===== src/rtl/cpu_pkg.sv =====
`default_nettype none
// ============================================================================
// Module   : cpu_pkg
// Brief    : Shared fetch front-end types and constants.
// Revision : 1.0
// ============================================================================
package cpu_pkg;

  localparam int PC_W    = 64;
  localparam int INSTR_W = 32;
  localparam logic [PC_W-1:0] PC_INCR = 64'd4;

  typedef enum logic [0:0] {
    FETCH = 1'b0,
    DRAIN = 1'b1
  } fetch_state_t;

  typedef struct packed {
    logic [PC_W-1:0]    pc;
    logic [INSTR_W-1:0] instr;
  } fetch_entry_t;

endpackage
`default_nettype wire


===== src/rtl/pq_fifo.sv =====
`default_nettype none
// ============================================================================
// Module   : pq_fifo
// Brief    : Synchronous FIFO with flush; flush beats push/pop in a cycle.
// Revision : 1.0
// ============================================================================
module pq_fifo #(
  parameter int WIDTH = 8,
  parameter int DEPTH = 4
) (
  input  logic                     clk,
  input  logic                     rst,
  input  logic                     flush,
  input  logic                     push,
  input  logic [WIDTH-1:0]         push_data,
  input  logic                     pop,
  output logic [WIDTH-1:0]         pop_data,
  output logic [$clog2(DEPTH):0]   count
);

  localparam int c_AW = (DEPTH > 1) ? $clog2(DEPTH) : 1;
  localparam int c_CW = $clog2(DEPTH) + 1;

  logic [WIDTH-1:0] r_mem [DEPTH];
  logic [c_AW-1:0]  r_wr_ptr;
  logic [c_AW-1:0]  r_rd_ptr;
  logic [c_CW-1:0]  r_count;
  logic             w_full;
  logic             w_empty;
  logic             w_do_push;
  logic             w_do_pop;

  function automatic logic [c_AW-1:0] ptr_inc(input logic [c_AW-1:0] p);
    return (p == c_AW'(DEPTH - 1)) ? '0 : p + 1'b1;
  endfunction

  assign w_full    = (r_count == c_CW'(DEPTH));
  assign w_empty   = (r_count == '0);
  assign w_do_pop  = pop && !w_empty && !flush;
  // A full FIFO still accepts a push when the head leaves in the same cycle.
  assign w_do_push = push && (!w_full || w_do_pop) && !flush;

  always_ff @(posedge clk or posedge rst) begin
    if (rst) begin
      r_wr_ptr <= '0;
      r_rd_ptr <= '0;
      r_count  <= '0;
    end else if (flush) begin
      r_wr_ptr <= '0;
      r_rd_ptr <= '0;
      r_count  <= '0;
    end else begin
      if (w_do_push) r_wr_ptr <= ptr_inc(r_wr_ptr);
      if (w_do_pop)  r_rd_ptr <= ptr_inc(r_rd_ptr);
      r_count <= r_count + c_CW'(w_do_push) - c_CW'(w_do_pop);
    end
  end

  always_ff @(posedge clk) begin
    if (w_do_push) r_mem[r_wr_ptr] <= push_data;
  end

  assign pop_data = r_mem[r_rd_ptr];
  assign count    = r_count;

endmodule
`default_nettype wire


===== src/rtl/instr_prefetch_queue.sv =====
`default_nettype none
// ============================================================================
// Module   : instr_prefetch_queue
// Brief    : Sequential-PC prefetcher feeding IF/ID; branch redirect flushes.
// Revision : 1.0
// ============================================================================
module instr_prefetch_queue
  import cpu_pkg::*;
#(
  parameter int              DEPTH           = 4,
  parameter int              MAX_OUTSTANDING = 2,
  parameter logic [PC_W-1:0] RESET_PC        = 64'h0
) (
  input  logic                     Clk,
  input  logic                     Reset,
  input  logic                     redirect_valid,
  input  logic [PC_W-1:0]          redirect_pc,
  output logic                     imem_req_valid,
  input  logic                     imem_req_ready,
  output logic [PC_W-1:0]          imem_req_addr,
  input  logic                     imem_resp_valid,
  input  logic [INSTR_W-1:0]       imem_resp_data,
  output logic                     out_valid,
  input  logic                     out_ready,
  output logic [PC_W-1:0]          out_pc,
  output logic [INSTR_W-1:0]       out_instr,
  output logic [$clog2(DEPTH):0]   occupancy
);

  localparam int c_CNT_W = $clog2(DEPTH) + 1;
  localparam int c_ISS_W = $clog2(MAX_OUTSTANDING) + 1;
  localparam int c_OUT_W = $clog2(MAX_OUTSTANDING + 1);

  fetch_state_t       r_state;
  fetch_state_t       w_state_nxt;
  logic [PC_W-1:0]    r_fetch_pc;
  logic [PC_W-1:0]    w_fetch_pc_nxt;
  logic [c_OUT_W-1:0] r_outstanding;
  logic [c_OUT_W-1:0] w_outstanding_nxt;
  logic [c_OUT_W-1:0] r_drop_cnt;
  logic [c_OUT_W-1:0] w_drop_cnt_nxt;
  logic [c_OUT_W-1:0] w_remaining;
  logic [c_CNT_W-1:0] w_count;
  logic [c_ISS_W-1:0] w_issue_cnt;
  logic [PC_W-1:0]    w_resp_pc;
  fetch_entry_t       w_head;
  fetch_entry_t       w_new_entry;
  logic               w_room;
  logic               w_req_fire;
  logic               w_resp_take;
  logic               w_resp_dec;
  logic               w_out_fire;

  // Queued entries plus in-flight requests may never exceed the queue, so
  // every response finds a free slot and is never back-pressured.
  assign w_room = (32'(w_count) + 32'(r_outstanding)) < 32'(DEPTH);

  assign imem_req_valid = !Reset && (r_state == FETCH) && w_room
                       && (r_outstanding < c_OUT_W'(MAX_OUTSTANDING))
                       && (w_issue_cnt < c_ISS_W'(MAX_OUTSTANDING))
                       && !redirect_valid;
  assign imem_req_addr  = r_fetch_pc;
  assign w_req_fire     = imem_req_valid && imem_req_ready;

  assign w_resp_dec  = imem_resp_valid && (r_outstanding != '0);
  assign w_resp_take = w_resp_dec && (r_state == FETCH) && !redirect_valid;
  assign w_remaining = r_outstanding - c_OUT_W'(w_resp_dec);
  assign w_new_entry = '{pc: w_resp_pc, instr: imem_resp_data};

  assign out_valid  = (w_count != '0) && !redirect_valid;
  assign w_out_fire = out_valid && out_ready;
  assign out_pc     = (w_count != '0) ? w_head.pc    : '0;
  assign out_instr  = (w_count != '0) ? w_head.instr : '0;
  assign occupancy  = w_count;

  pq_fifo #(
    .WIDTH ($bits(fetch_entry_t)),
    .DEPTH (DEPTH)
  ) u_entry_q (
    .clk       (Clk),
    .rst       (Reset),
    .flush     (redirect_valid),
    .push      (w_resp_take),
    .push_data (w_new_entry),
    .pop       (w_out_fire),
    .pop_data  (w_head),
    .count     (w_count)
  );

  // PCs of issued requests, paired in order with their responses.
  pq_fifo #(
    .WIDTH (PC_W),
    .DEPTH (MAX_OUTSTANDING)
  ) u_issue_pc_q (
    .clk       (Clk),
    .rst       (Reset),
    .flush     (redirect_valid),
    .push      (w_req_fire),
    .push_data (r_fetch_pc),
    .pop       (w_resp_take),
    .pop_data  (w_resp_pc),
    .count     (w_issue_cnt)
  );

  always_comb begin
    w_state_nxt       = r_state;
    w_fetch_pc_nxt    = r_fetch_pc;
    w_outstanding_nxt = r_outstanding;
    w_drop_cnt_nxt    = r_drop_cnt;
    if (redirect_valid) begin
      // Everything still in flight becomes stale; a response arriving now
      // is already one of them and is dropped on the spot.
      w_fetch_pc_nxt    = redirect_pc;
      w_outstanding_nxt = w_remaining;
      w_drop_cnt_nxt    = w_remaining;
      w_state_nxt       = (w_remaining != '0) ? DRAIN : FETCH;
    end else begin
      unique case (r_state)
        FETCH: begin
          if (w_req_fire) w_fetch_pc_nxt = r_fetch_pc + PC_INCR;
          w_outstanding_nxt = r_outstanding + c_OUT_W'(w_req_fire)
                            - c_OUT_W'(w_resp_take);
        end
        DRAIN: begin
          if (imem_resp_valid && (r_drop_cnt != '0)) begin
            w_drop_cnt_nxt    = r_drop_cnt - 1'b1;
            w_outstanding_nxt = w_remaining;
          end
          if (w_drop_cnt_nxt == '0) w_state_nxt = FETCH;
        end
        default: w_state_nxt = FETCH;
      endcase
    end
  end

  always_ff @(posedge Clk or posedge Reset) begin
    if (Reset) begin
      r_state       <= FETCH;
      r_fetch_pc    <= RESET_PC;
      r_outstanding <= '0;
      r_drop_cnt    <= '0;
    end else begin
      r_state       <= w_state_nxt;
      r_fetch_pc    <= w_fetch_pc_nxt;
      r_outstanding <= w_outstanding_nxt;
      r_drop_cnt    <= w_drop_cnt_nxt;
    end
  end

endmodule
`default_nettype wire

===== config.mk =====
export PLATFORM = ihp-sg13g2
export DESIGN_NAME = instr_prefetch_queue
export DESIGN_NICKNAME = d
export VERILOG_FILES = /design/src/rtl/cpu_pkg.sv /design/src/rtl/pq_fifo.sv /design/src/rtl/instr_prefetch_queue.sv
export SDC_FILE = /design/constraint.sdc
export NUM_CORES = 1
export LEC_CHECK = 0
export BUFFER_PORTS_ARGS = -buffer_cell sg13g2_buf_4
export CAP_MARGIN = 25
export CORE_MARGIN = 20
export CORE_UTILIZATION = 45
export CTS_CLUSTER_SIZE = 8
export DETAILED_ROUTE_END_ITERATION = 7
export GPL_TIMING_DRIVEN = 0
export PLACE_DENSITY = 0.68
export SETUP_SLACK_MARGIN = 0.1
export SLEW_MARGIN = 5
export SYNTH_ARGS = -nofsm -noshare
export SYNTH_HDL_FRONTEND = slang
export SYNTH_SLANG_ARGS = --single-unit

===== constraint.sdc =====
create_clock -name Clk -period 2.4 [get_ports Clk]
set_input_delay 0.36 -clock Clk [delete_from_list [all_inputs] [get_ports Clk]]
set_output_delay 0.36 -clock Clk [all_outputs]
set_load 0.03 [all_outputs]

==> summary by stage, run 1 <==
Clock tree
After clock tree synthesis, the clock-pin slew on the worst setup and hold paths is around 0.030 ns. The master cell of the clock root buffer is sg13g2_buf_16. The H-tree generated during clock tree synthesis spans 4 levels. The later-pin clock latency in the skew report is 0.34 ns. Counting every sink on the clock net gives 592. TritonCTS created 91 clock buffers.

No sink is reached through more buffers than the 3 on the longest clock path. The count of hold buffers inserted by post-cts repair is 0. The CTS tree is done.

Critical path
The critical-path cell with the highest stage delay is sg13g2_nor3_2. The number of buffers and inverters on the critical path is 6. The family with the most delay on the worst path is buffers and inverters. At the worst endpoint, the required time is 2.61 ns. The arrival time at the worst endpoint is ~2.5 ns. The maximum net fanout on the critical path is 8. In this design, the stage delay of the slowest critical-path cell is 0.30 ns. Counting stages on the worst path, the most repeated cell is sg13g2_buf_1.

STA classifies the critical path endpoint as a flop. The type of the worst setup path is flop to flop. The type of element launching the critical path is a flop. The signal on the critical path passes through buf_8 > buf_1 > nor4_2 > nand4_1 > buf_4 > buf_1 > nor3_2 > buf_8 > buf_1 > nand4_1 > nand3_1.

Placed design
In this run, placement finished with an instance count of 3431. The HPWL after detailed placement is 98.6 mm. The final weighted congestion in routability-driven placement is approximately 0.56. At the placement stage, the worst setup path has a slack of -0.169 ns. Input and output buffers added on the ports amount to ~260.

Finish
The final-layout fill cell count is 5729. Summing all multi-input logic gate instances after layout gives about 19000 um2. The area taken by flip-flops and latches is a little under 30000 um2. The most common cell after layout, fill and taps aside is sg13g2_dfrbpq_1. The layout-stage area growth over the synthesis result is 26.1%. The non-filler instance count after layout is 3530. In the layout the commonest cells are 592 x sg13g2_dfrbpq_1, 512 x sg13g2_tiehi, 333 x sg13g2_buf_4, 293 x sg13g2_nand2_1, 274 x sg13g2_o21ai_1. Of the cells placed in the final design, the portion with a size suffix greater than 1 is approximately 17%.

The count of inserted antenna diode cells is 0. The total number of nets in the final design is 3628.

STA
Setup total negative slack on the finished layout was measured at 0 ns. The number of max-fanout violations in the final report is 1. The transition at the pin with the smallest max-transition slack is between 0.4 and 0.5 ns. After layout, the worst setup slack is about 0.15 ns. The number of pins exceeding their max-slew limit in the final report is 0. The worst-case clock skew is 0.0120 ns. The worst max-slew margin expressed relative to the limit is between 80% and 90%. The final critical-path share of the clock period is a little over nine tenths. The fmax is approximately 0.44 GHz. The number of failing setup endpoints in the final timing report is 0.

Hold is met by ~0.19 ns. The minimum clock period after layout is ~2.2 ns. Setup repair after global routing could not meet its margin everywhere. The final number of hold-violating endpoints is 0.

Hold path
The type of the worst min-delay path is primary input to flop.

Routing
After detailed routing, the number of vias per cell comes to 6.07. The number of routed nets with antenna violations is 0. The final layout contains routed wiring with a total length of 124 mm. The per-cell routed wire length is 35.2 um.

The post-detailed-route DRC marker count is 0. The first TritonRoute pass finished after 5 iterations. The total via count after detailed routing is 21400. The number of design-rule violations left by the first detailed-router iteration is 1093.

Power
Power comes to approximately 0.03 W. The analysis attributes to cell leakage a power of 3440 nW. IR analysis of the VDD net gives a maximum drop of 7440 uV. Power spread over the standard cell area amounts to 463 nW/um2.

Synthesis
Sequential elements use 56.5% of the synthesized area. For this run, the number of Yosys warnings is 1. The mean cell area of the mapped netlist is 20.7 um2. The leading area contributor after synthesis is sg13g2_dfrbpq_1.

The dominant register cell in the synthesized netlist is sg13g2_dfrbpq_1. The top-area cell type share of the netlist area is 56.5%. The synthesis-stage register bit count is about 590.

The count of mapped cells out of synthesis is about 2500. The number of library cell types mapped by synthesis is 35. After synthesis the cells add up to 51300 um2.

By area the synthesized netlist is led by sg13g2_dfrbpq_1 57%, sg13g2_mux2_1 9.0%, sg13g2_mux4_1 7.1%.

GRT
After global routing the overflow that remains totals 0. Across every metal layer, demand over resource in global routing totals 11.2%. The first-pass GRT wire length is 181 mm.

The pin count of the biggest net entering global routing is 17. The initial antenna violation count is 0. The via count of the first global-routing pass is around 23000.

Floorplan
The core box area is 112000 um2. The count of standard-cell rows is 88. The design received a total of 0 well taps at floorplan.

The top-level port count is roughly 270. Measured along the x axis, the die boundary spans between 300 and 400 um. The die covers 143000 um2.

The vertical die dimension is 378 um. The initial utilization of the core area, before any placement, comes to 45.7%.

Status
The checks that failed: max-fanout violations. The flow ran to the end, but the final reports show violations.

Flow run
The max-cap check violation count is 0.
[metrics by stage]
step,util [%],cell area (um2)
floorplan,-,55000
global placement,52.4,58900
detailed placement,53.6,60100
CTS,57.6,64600
global route,57.7,64700
finish,57.7,64700
[worst register-to-register path, delay by kind of cell (launching register included)]
family	cells	stage delay [ns]
flip-flops	1	0.22
AND/OR/NAND/NOR	5	0.93
buffers and inverters	6	0.97
[final timing paths]
check | to | start | cells after the start | slack, ns
max | imem_req_addr[29]$_DFFE_PP0P_ | u_entry_q.count[2]$_DFF_PP0_ | 11 | 0.15
min | imem_req_addr[23]$_DFFE_PP0P_ | redirect_pc[23] | 3 | 0.19
max reg2reg | imem_req_addr[29]$_DFFE_PP0P_ | u_entry_q.count[2]$_DFF_PP0_ | 11 | 0.15
min reg2reg | u_entry_q.r_mem[2][41]$_DFFE_PP_ | u_entry_q.r_mem[2][41]$_DFFE_PP_ | 2 | 0.28
max in group asynchronous | imem_req_addr[25]$_DFFE_PP0P_ | Reset | 5 | 1.16
min in group asynchronous | u_entry_q.r_wr_ptr[1]$_DFFE_PP0P_ | Reset | 2 | 0.32
[kinds of logic (layout without fill, tap and decap cells)]
| logic type | after synthesis | in the layout | synth area share (%) |
|---|---|---|---|
| AO/OA/AOI/OAI | 451 | 451 | 8.14 |
| XOR/XNOR | 22 | 22 | 0.622 |
| buffers and inverters | 291 | 830 | 5.62 |
| flip-flops | 592 | 592 | 56.5 |
| multiplexers | 350 | 350 | 16.1 |
| other | 1 | 512 | 0.0141 |
| AND/OR/NAND/NOR | 773 | 773 | 13.0 |
[what timing repair did]
action	4_1_cts	5_1_grt
setup endpoints to repair	171	126
gates resized for setup	33	23
setup buffers	2	0
[metal layers]
layer | wire length [um] | up-vias | track usage, %
Metal4 | 4370 | 11 | 0.563
Metal5 | 46 | - | 0
Metal1 | - | 10800 | -
Metal2 | 62900 | 10100 | 26.4
Metal3 | 56900 | 532 | 18.4
[cell type report]
| type | instances | share of cell area (%) |
|---|---|---|
| sequential | 592 | 44.8 |
| multi-input combinational | 1596 | 30.1 |
| timing repair buffer | 442 | 8.10 |
| clock buffer | 97 | 6.80 |
| tie | 512 | 5.74 |
| buffer | 263 | 4.26 |
| inverter | 28 | 0.235 |
[registers in the layout, summed over array words and instances, names as in the netlist]
register               cells
u_entry_q.r_wr_ptr         2
r_outstanding              2
u_entry_q.r_rd_ptr         2
u_entry_q.r_mem          384
r_drop_cnt                 2
u_issue_pc_q.r_wr_ptr      1
u_entry_q.count            3
r_state                    1
u_issue_pc_q.count         2
imem_req_addr             64
u_issue_pc_q.r_mem       128
u_issue_pc_q.r_rd_ptr      1
[synth_stat cells, types with 2 or more instances]
library cell	number
sg13g2_dfrbpq_1	592
sg13g2_nand2_1	293
sg13g2_o21ai_1	274
sg13g2_mux2_1	254
sg13g2_nor2b_1	181
sg13g2_a21oi_1	142
sg13g2_nor2_1	106
sg13g2_buf_2	98
sg13g2_mux4_1	96
sg13g2_buf_1	92
sg13g2_buf_4	60
sg13g2_nand3_1	52
sg13g2_inv_1	28
sg13g2_a22oi_1	26
sg13g2_nand4_1	26
sg13g2_and2_1	20
sg13g2_xnor2_1	15
sg13g2_and4_1	14
sg13g2_nor4_1	14
sg13g2_buf_8	13
sg13g2_nor3_1	13
sg13g2_or4_1	12
sg13g2_nand2b_1	8
sg13g2_and3_1	7
sg13g2_or3_1	7
sg13g2_xor2_1	7
sg13g2_or2_1	6
sg13g2_nor4_2	5
sg13g2_a21o_1	4
sg13g2_nor3_2	4
sg13g2_a221oi_1	3
sg13g2_nand3b_1	3
sg13g2_a21oi_2	2
sg13g2_nor2_2	2
[where the power goes]
group,internal [W],switching (W)
combinational,0.00241,0.00201
sequential,0.0160,0.000680
clock,0.00587,0.00301
Note: power is estimated with default switching activity, not from simulation.
==> run 2: changes to the inputs <==
clock period = 2.5 ns   (was 2.4 ns; I/O delays follow)
==> summary by stage, run 2 (synthesis gave the netlist of run 1 again) <==
Status
The run finished, with violations left. The checks that failed: max-fanout violations.

Finish
The finished layout holds 3530 standard cells, fillers aside. The post-route netlist has ~16% of its cells at a drive strength greater than 1. The library cell used most frequently in the layout, excluding fill and tap cells, is sg13g2_dfrbpq_1.

The total number of nets in the final design is 3628. The count of inserted antenna diode cells is 0. Compared with the post-synthesis result, the final layout area differs by 26.0%. Leaving out fill and tap cells, the most frequent cells in the layout are 592 x sg13g2_dfrbpq_1, 512 x sg13g2_tiehi, 333 x sg13g2_buf_4, 293 x sg13g2_nand2_1, 274 x sg13g2_o21ai_1. More flip-flops sit in one register than any other, and that register is u_entry_q.r_mem.

The finished cells cover 64700 um2. The number of flip-flops in the largest register is 384.

Floorplan
The starting density of the core is roughly 46%. The vertical die dimension is between 300 and 400 um. Pin placement for this block handled approximately 270 I/O pins. The number of tapcells is 0. The count of standard-cell rows is around 90.

The die footprint is roughly 140000 um2. The core box area is 112000 um2. In this run the horizontal extent of the chip is 378 um.

GRT
The via count of the first global-routing pass is 22500. The first global-routing pass estimated 181 mm of wire. For this run, the total global-route usage over all layers was measured as 11.1%. Entering global routing, the biggest net connects 17 pins. The remaining global-route overflow is 0. The initial antenna violation count came to 0.

Clock tree
The CTS tree is done. The clock passes through at most 3 buffers. Clock tree synthesis selected as its root buffer the cell sg13g2_buf_16.

The CTS sink count is 592. The H-tree was split into 4 levels. In this run, CTS created clock tree buffers numbering 91.

The later-pin clock latency in the skew report is roughly 0.34 ns. The count of hold buffers inserted by post-cts repair is 0. The post-CTS clock slew at the launch and capture registers of the worst setup and hold paths is 0.03 ns.

Critical path
For the worst setup path, the data required time is 2.71 ns. The type of the worst setup path is flop to flop. The number of cells on the worst reg-to-reg path is 12. The type of element launching the critical path is a flop. The arrival time at the worst endpoint is 2.52 ns. Tracing the worst setup path back leads to its startpoint at u_entry_q.count[2]$_DFF_PP0_. The startpoint of the most critical register-to-register path is u_entry_q.count[2]$_DFF_PP0_. STA classifies the critical path endpoint as a flop. The maximum net fanout on the critical path is 8.

Routing
The routed layout has 21400 vias. After detailed routing, the total wire length is ~120 mm. In the routed design, unresolved DRC markers number 0. The detail route stage leaves a number of antenna-violating nets equal to 0. The number of design-rule violations left by the first detailed-router iteration is 1101. The first detailed-routing pass took 4 iterations. The via-per-instance ratio is slightly above 6. Dividing the detail-routed wire length by the instance count gives 35.1 um.

Placed design
The final weighted congestion in routability-driven placement is 0.560. In this run, placement finished with an instance count of 3431. Detailed placement ended at an HPWL of 98.6 mm. In this run the tool buffered the top-level ports with 264 buffer cells. In this run the cell area measured after placement is 60100 um2.

Hold path
In this run the most critical hold path is launched from redirect_pc[23]. The type of the worst min-delay path is primary input to flop. The hold-critical path depth is 3.

STA
The fmax is 0.434 GHz. Setup repair after global routing could not meet its margin everywhere. The number of pins exceeding their max-slew limit in the final report came to 0. The worst max-slew margin expressed relative to the limit is 82.0%. The final number of hold-violating endpoints came to 0. The minimum clock period after layout is 2.31 ns. Setup violations remaining at the end of the flow were counted as 0.

Of the available clock period, the critical path in the final layout requires 92.3%. Between clock sinks in the finished design, the worst skew comes to 0.0121 ns. For the pin with the worst max-slew slack, the measured transition is 0.450 ns. The number of max-fanout violations in the final report is 1.

Power
The peak supply drop is 7130 uV. The leakage power summed over all cells is 3440 nW. In this run the power density over the cells is 445 nW/um2.

Flow run
The tool flagged a number of max-cap violations equal to 0.
run 2: per-stage QoR:
step	setup TNS (ns)	worst slack (ns)	total power, W	utilization [%]	hold WS (ns)
after floorplan	0	0.529	0.0189	-	0.262
after global placement	-24.15	-0.325	0.0200	52.4	0.270
after detailed placement	-0.590	-0.0838	0.0203	53.6	0.276
after CTS	0	0.0858	0.0288	57.6	0.137
after global routing	0	0.0931	0.0296	57.6	0.144
final	0	0.193	0.0287	57.6	0.205
run 2: path summary, 6_finish.rpt:
kind | endpoint | slack [ns]
hold / removal | imem_req_addr[23]$_DFFE_PP0P_ | 0.20
max in group asynchronous | imem_req_addr[26]$_DFFE_PP0P_ | 1.23
setup / recovery | u_issue_pc_q.r_mem[0][42]$_DFFE_PP_ | 0.19
setup reg to reg | u_issue_pc_q.r_mem[0][42]$_DFFE_PP_ | 0.19
hold reg to reg | u_entry_q.r_mem[2][41]$_DFFE_PP_ | 0.28
min in group asynchronous | u_entry_q.r_wr_ptr[1]$_DFFE_PP0P_ | 0.34
run 2: power breakdown:
part,total (W),switching [W],internal [W]
clock network,0.00852,0.00289,0.00563
logic,0.00422,0.00192,0.00230
registers,0.0160,0.000652,0.0153
run 2: cell type report:
| type | instances | area [um2] |
|---|---|---|
| plain buffers | 263 | 2750 |
| clock buffers | 97 | 4400 |
| fillers | 5736 | 47600 |
| inverters | 28 | 152 |
| multi-input cells | 1596 | 19400 |
| flip-flops and latches | 592 | 29000 |
| tie cells | 512 | 3720 |
| repair buffers | 442 | 5210 |
run 2: worst max-delay path, cell delays in order, from the launching register on:
cell and delay [ns]:
sg13g2_dfrbpq_1 0.22, sg13g2_buf_8 0.10, sg13g2_buf_1 0.15, sg13g2_nor4_2 0.19
sg13g2_nand4_1 0.16, sg13g2_buf_4 0.12, sg13g2_buf_1 0.21, sg13g2_nor2_1 0.11
sg13g2_buf_4 0.13, sg13g2_buf_2 0.18, sg13g2_buf_4 0.16, sg13g2_buf_1 0.23
sg13g2_mux2_1 0.23
run 2: timing repair:
action | in CTS | in global routing
endpoints found under the setup margin | 86 | 93
setup buffers | 2 | 0
resized for setup | 18 | 17
run 2: layer usage:
metal	part of all wire, %	track usage (%)	wire, um	up-vias
Metal3	46	18.4	56700	535
Metal2	51	26.4	63100	10100
Metal5	0.096	0	119	-
Metal4	3.3	0.563	4080	14
Metal1	-	-	-	10800
==> run 3: changes to the inputs <==
SYNTH_HIERARCHICAL = 1   (was not set)
==> summary by stage, run 3 <==
Finish
The non-filler instance count after layout is 3005. The library cells used most frequently in the layout, excluding fill and tap cells, are 592 x sg13g2_dfrbpq_1, 581 x sg13g2_mux2_1, 512 x sg13g2_tiehi, 300 x sg13g2_buf_4, 142 x sg13g2_buf_1. The number of flip-flops in the largest register is 384. The post-route netlist has 17.5% of its cells at a drive strength greater than 1. After routing the design area is 64600 um2. The register containing the most flip-flops in the final layout is u_entry_q/r_mem. The area growth from synthesis to layout is 25.8%. The most common cell after layout, fill and taps aside is sg13g2_dfrbpq_1. In the final design database the tool counted 3102 nets.

GRT
Across every metal layer, demand over resource in global routing totals between 10 and 15%. The initial antenna violation count is 0. Entering global routing, the biggest net connects 17 pins. The via count of the first global-routing pass is 19800. The remaining global-route overflow is 0. The first-pass GRT wire length is 164 mm.

STA
The number of pins exceeding their max-slew limit in the final report was 0. Setup violations remaining at the end of the flow were counted as 0. Based on the critical path, the design can be clocked at up to 0.437 GHz. The transition at the pin with the smallest max-transition slack is between 0.5 and 0.6 ns. The smallest clock period supported by the final layout is computed as between 2 and 2.5 ns. Summed over all failing endpoints, the final setup total negative slack is 0 ns.

Setup repair after global routing left no endpoint under its margin. The worst path uses 91.5% of the clock period. The worst-case clock skew is 0.00923 ns. The number of max-fanout violations in the final report is 1. The post-layout worst setup margin is between 0.2 and 0.25 ns. The worst max-slew margin expressed relative to the limit is 78.8%. The final number of hold-violating endpoints came to 0.

Critical path
The worst setup path is captured at a flop. Traced cell by cell, the critical path runs through buf_4 > buf_2 > buf_1 > buf_4 > buf_4 > nor2_1 > and2_2 > or2_1 > o21ai_1 > buf_4 > or4_1 > buf_8 > buf_16 > buf_8 > buf_16 > buf_2 > mux2_1. At the worst endpoint, the required time is approximately 2.7 ns. The critical-path cell with the highest stage delay is sg13g2_mux2_1.

The worst setup path is launched from a primary input. The reg-to-reg setup timing slack is 0.24 ns. The worst setup path is of the primary input to flop kind. In this run the worst path has a maximum fanout of 8.

Data on the critical path arrives at its endpoint at 2.51 ns. The cell repeated most along the worst path is sg13g2_buf_4. For this run, the slowest stage of the critical path takes 0.21 ns.

Power
The share of total power dissipated in combinational logic is 11.4%. The part of the power in the clock network is 31.8%. The internal power summed over all cells is 0.0221 W. In this run the power density over the cells is around 410 nW/um2. In this run the static leakage power is 3510 nW. The peak supply drop is 6110 uV. The switching power summed over all nets is 0.00462 W.

Of the total power, the share spent switching nets is about 17%. Sequential cells account for between 50% and 60% of the total power.

Synthesis
The synthesis-stage register bit count is 592. The complex-gate fraction of the synthesized area is 2.50%. In the post-synthesis netlist, the cell with the most instances is sg13g2_dfrbpq_1.

The number of library cell types mapped by synthesis is 39. Synthesis produced a netlist whose cell count is 1994. The xor/xnor share of the synthesized area is less than 1%. The mean cell area of the mapped netlist is 25.8 um2.

By count the netlist is led by 592 x sg13g2_dfrbpq_1, 581 x sg13g2_mux2_1, 126 x sg13g2_nor2b_1, 96 x sg13g2_mux4_1, 74 x sg13g2_o21ai_1. The warning count from the yosys run is 5. The leading area contributor after synthesis is sg13g2_dfrbpq_1. After synthesis, the cell types taking the most area are sg13g2_dfrbpq_1 56%, sg13g2_mux2_1 21%, sg13g2_mux4_1 7.1%. The most used flip-flop cell after synthesis is sg13g2_dfrbpq_1. By area, the combinational part of the netlist is dominated by multiplexers. The area of the mapped netlist is around 51000 um2. The top cell type by area accounts for 56.5% of the synthesized area. The synthesized netlist devotes 7.55% of its cell area to simple gates. The post-synthesis mux area share is 27.7%. Sequential cells were found to cover 56.5% of the synthesized design area.

Clock tree
The post-CTS clock slew at the launch and capture registers of the worst setup and hold paths is approximately 0.020 ns. At the later pin of the worst-skew pair, clock insertion delay measures approximately 0.34 ns. TritonCTS built the clock tree.

The maximum level of the CTS H-tree is 4. The total clock buffers created by CTS is 91. The CTS sink count is 592. The count of hold buffers inserted by post-cts repair is 0.

In this run the clock root is driven by a sg13g2_buf_16. The maximum number of buffers from clock root to sink is 3.

Flow run
Across the run, the number of max-cap violations was 0.

Floorplan
The floorplan step defined a core boundary enclosing 112000 um2. The top-level port count is 267. The initial utilization of the core area, before any placement, comes to 45.7%. The number of tapcells is 0. The floorplan step defined a die boundary enclosing 143000 um2.

The floorplan step set the die width to 378 um. The floorplan has 88 rows. The die is approximately 380 um tall.

Status
The final reports fail on max-fanout violations. The flow ran to the end, but the final reports show violations.

Routing
The number of design-rule violations left by the first detailed-router iteration is 783. Across all layers, the routed design uses between 15000 and 20000 vias. After detailed routing, the number of remaining DRC violations is 0. Once detail routing completed, the nets flagged for antenna violations numbered 0. The via-per-instance ratio is 6.06. The first detailed-routing pass took 4 iterations.

The per-cell routed wire length is 37.8 um. The detailed-route wire length is roughly 110 mm.

Hold path
The type of the worst min-delay path is primary input to flop.

Placed design
The post-place setup slack is -1.18 ns. The standard cell area after detailed placement is 59900 um2. The placed cell count is 2906. Routability-driven placement finished with a final weighted congestion of 0.543. Buffers placed on the I/O ports in this run total 265. The HPWL after detailed placement is around 89 mm.
## run 3: cell count changes in the layout (fill, tap and decap cells not counted), moves of 18 or more
cell and delta:
sg13g2_nor2b_1 -55, sg13g2_o21ai_1 -200, sg13g2_nand2_1 -228, sg13g2_buf_8 +35, sg13g2_buf_2 -73, sg13g2_nor2_1 -84
sg13g2_a21oi_1 -125, sg13g2_mux2_1 +327, sg13g2_buf_16 +18, sg13g2_buf_4 -33, sg13g2_buf_1 -101
## run 3: power groups by stage
stage	clock network [W]	registers, W	logic [W]
floorplan	0	0.0152	0.00213
global placement	0	0.0152	0.00290
detailed placement	0	0.0153	0.00302
CTS	0.00855	0.0152	0.00305
global route	0.00888	0.0153	0.00328
finish	0.00850	0.0152	0.00305
## run 3: timing repair
item                       4_1_cts  5_1_grt
resized for setup               60       23
pin swaps                        1        2
setup endpoints to repair      506      258
setup buffers                    1        0
cloned                           0        0
## run 3: area by class of cell
class / instances / area, um2
Fill cell: 5443 / 47700
Sequential cell: 592 / 29000
Multi-Input combinational cell: 1228 / 19600
Timing Repair Buffer: 403 / 5100
Clock buffer: 97 / 4400
Tie cell: 512 / 3720
Buffer: 148 / 2620
Inverter: 24 / 136
Antenna cell: 1 / 5.44
## run 3: final timing paths
| check | from | end | cells past startpoint |
|---|---|---|---|
| worst max-delay path | redirect_valid | u_entry_q/r_mem[1][70]$_DFFE_PP_ | 17 |
| worst min-delay path | redirect_pc[9] | imem_req_addr[9]$_DFFE_PP0P_ | 3 |
| worst max register to register | u_entry_q/count[2]$_DFF_PP0_ | u_issue_pc_q/r_mem[1][47]$_DFFE_PP_ | 14 |
| worst min register to register | u_entry_q/r_mem[2][94]$_DFFE_PP_ | u_entry_q/r_mem[2][94]$_DFFE_PP_ | 1 |
| max in group asynchronous | Reset | imem_req_addr[30]$_DFFE_PP0P_ | 6 |
| min in group asynchronous | Reset | u_issue_pc_q/r_rd_ptr$_DFFE_PP0P_ | 2 |
## run 3: logic make-up (layout without fill, tap and decap cells)
logic type,count (synthesis),in the layout
mux,677,677
flops,592,592
simple gates,404,404
buf+inv,172,672
compound gates,130,130
xor+xnor,17,17
other cells,2,513
## run 3: metrics by stage
stage                     power (W)  hold WS [ns]  utilization [%]
after global placement       0.0181         0.308             52.5
final                        0.0267         0.208             57.5
after CTS                    0.0268         0.143             57.4
after global routing         0.0274         0.141             57.5
after detailed placement     0.0183         0.309             53.4
after floorplan              0.0173         0.297                -
## run 3: per-layer routing
| metal | up-vias | track usage, % | wire, um |
|---|---|---|---|
| Metal3 | 320 | 17.6 | 53400 |
| Metal2 | 8544 | 23.9 | 58100 |
| Metal5 | - | 0 | 36 |
| Metal4 | 6 | 0.135 | 2200 |
| Metal1 | 9353 | - | - |
## run 3: critical path: cells and delay by family
| kind | cells | cell delay (ns) |
|---|---|---|
| buffers and inverters | 11 | 1.36 |
| AOI/OAI and AO/OA | 1 | 0.11 |
| and+or+nand+nor | 4 | 0.44 |
| muxes | 1 | 0.21 |
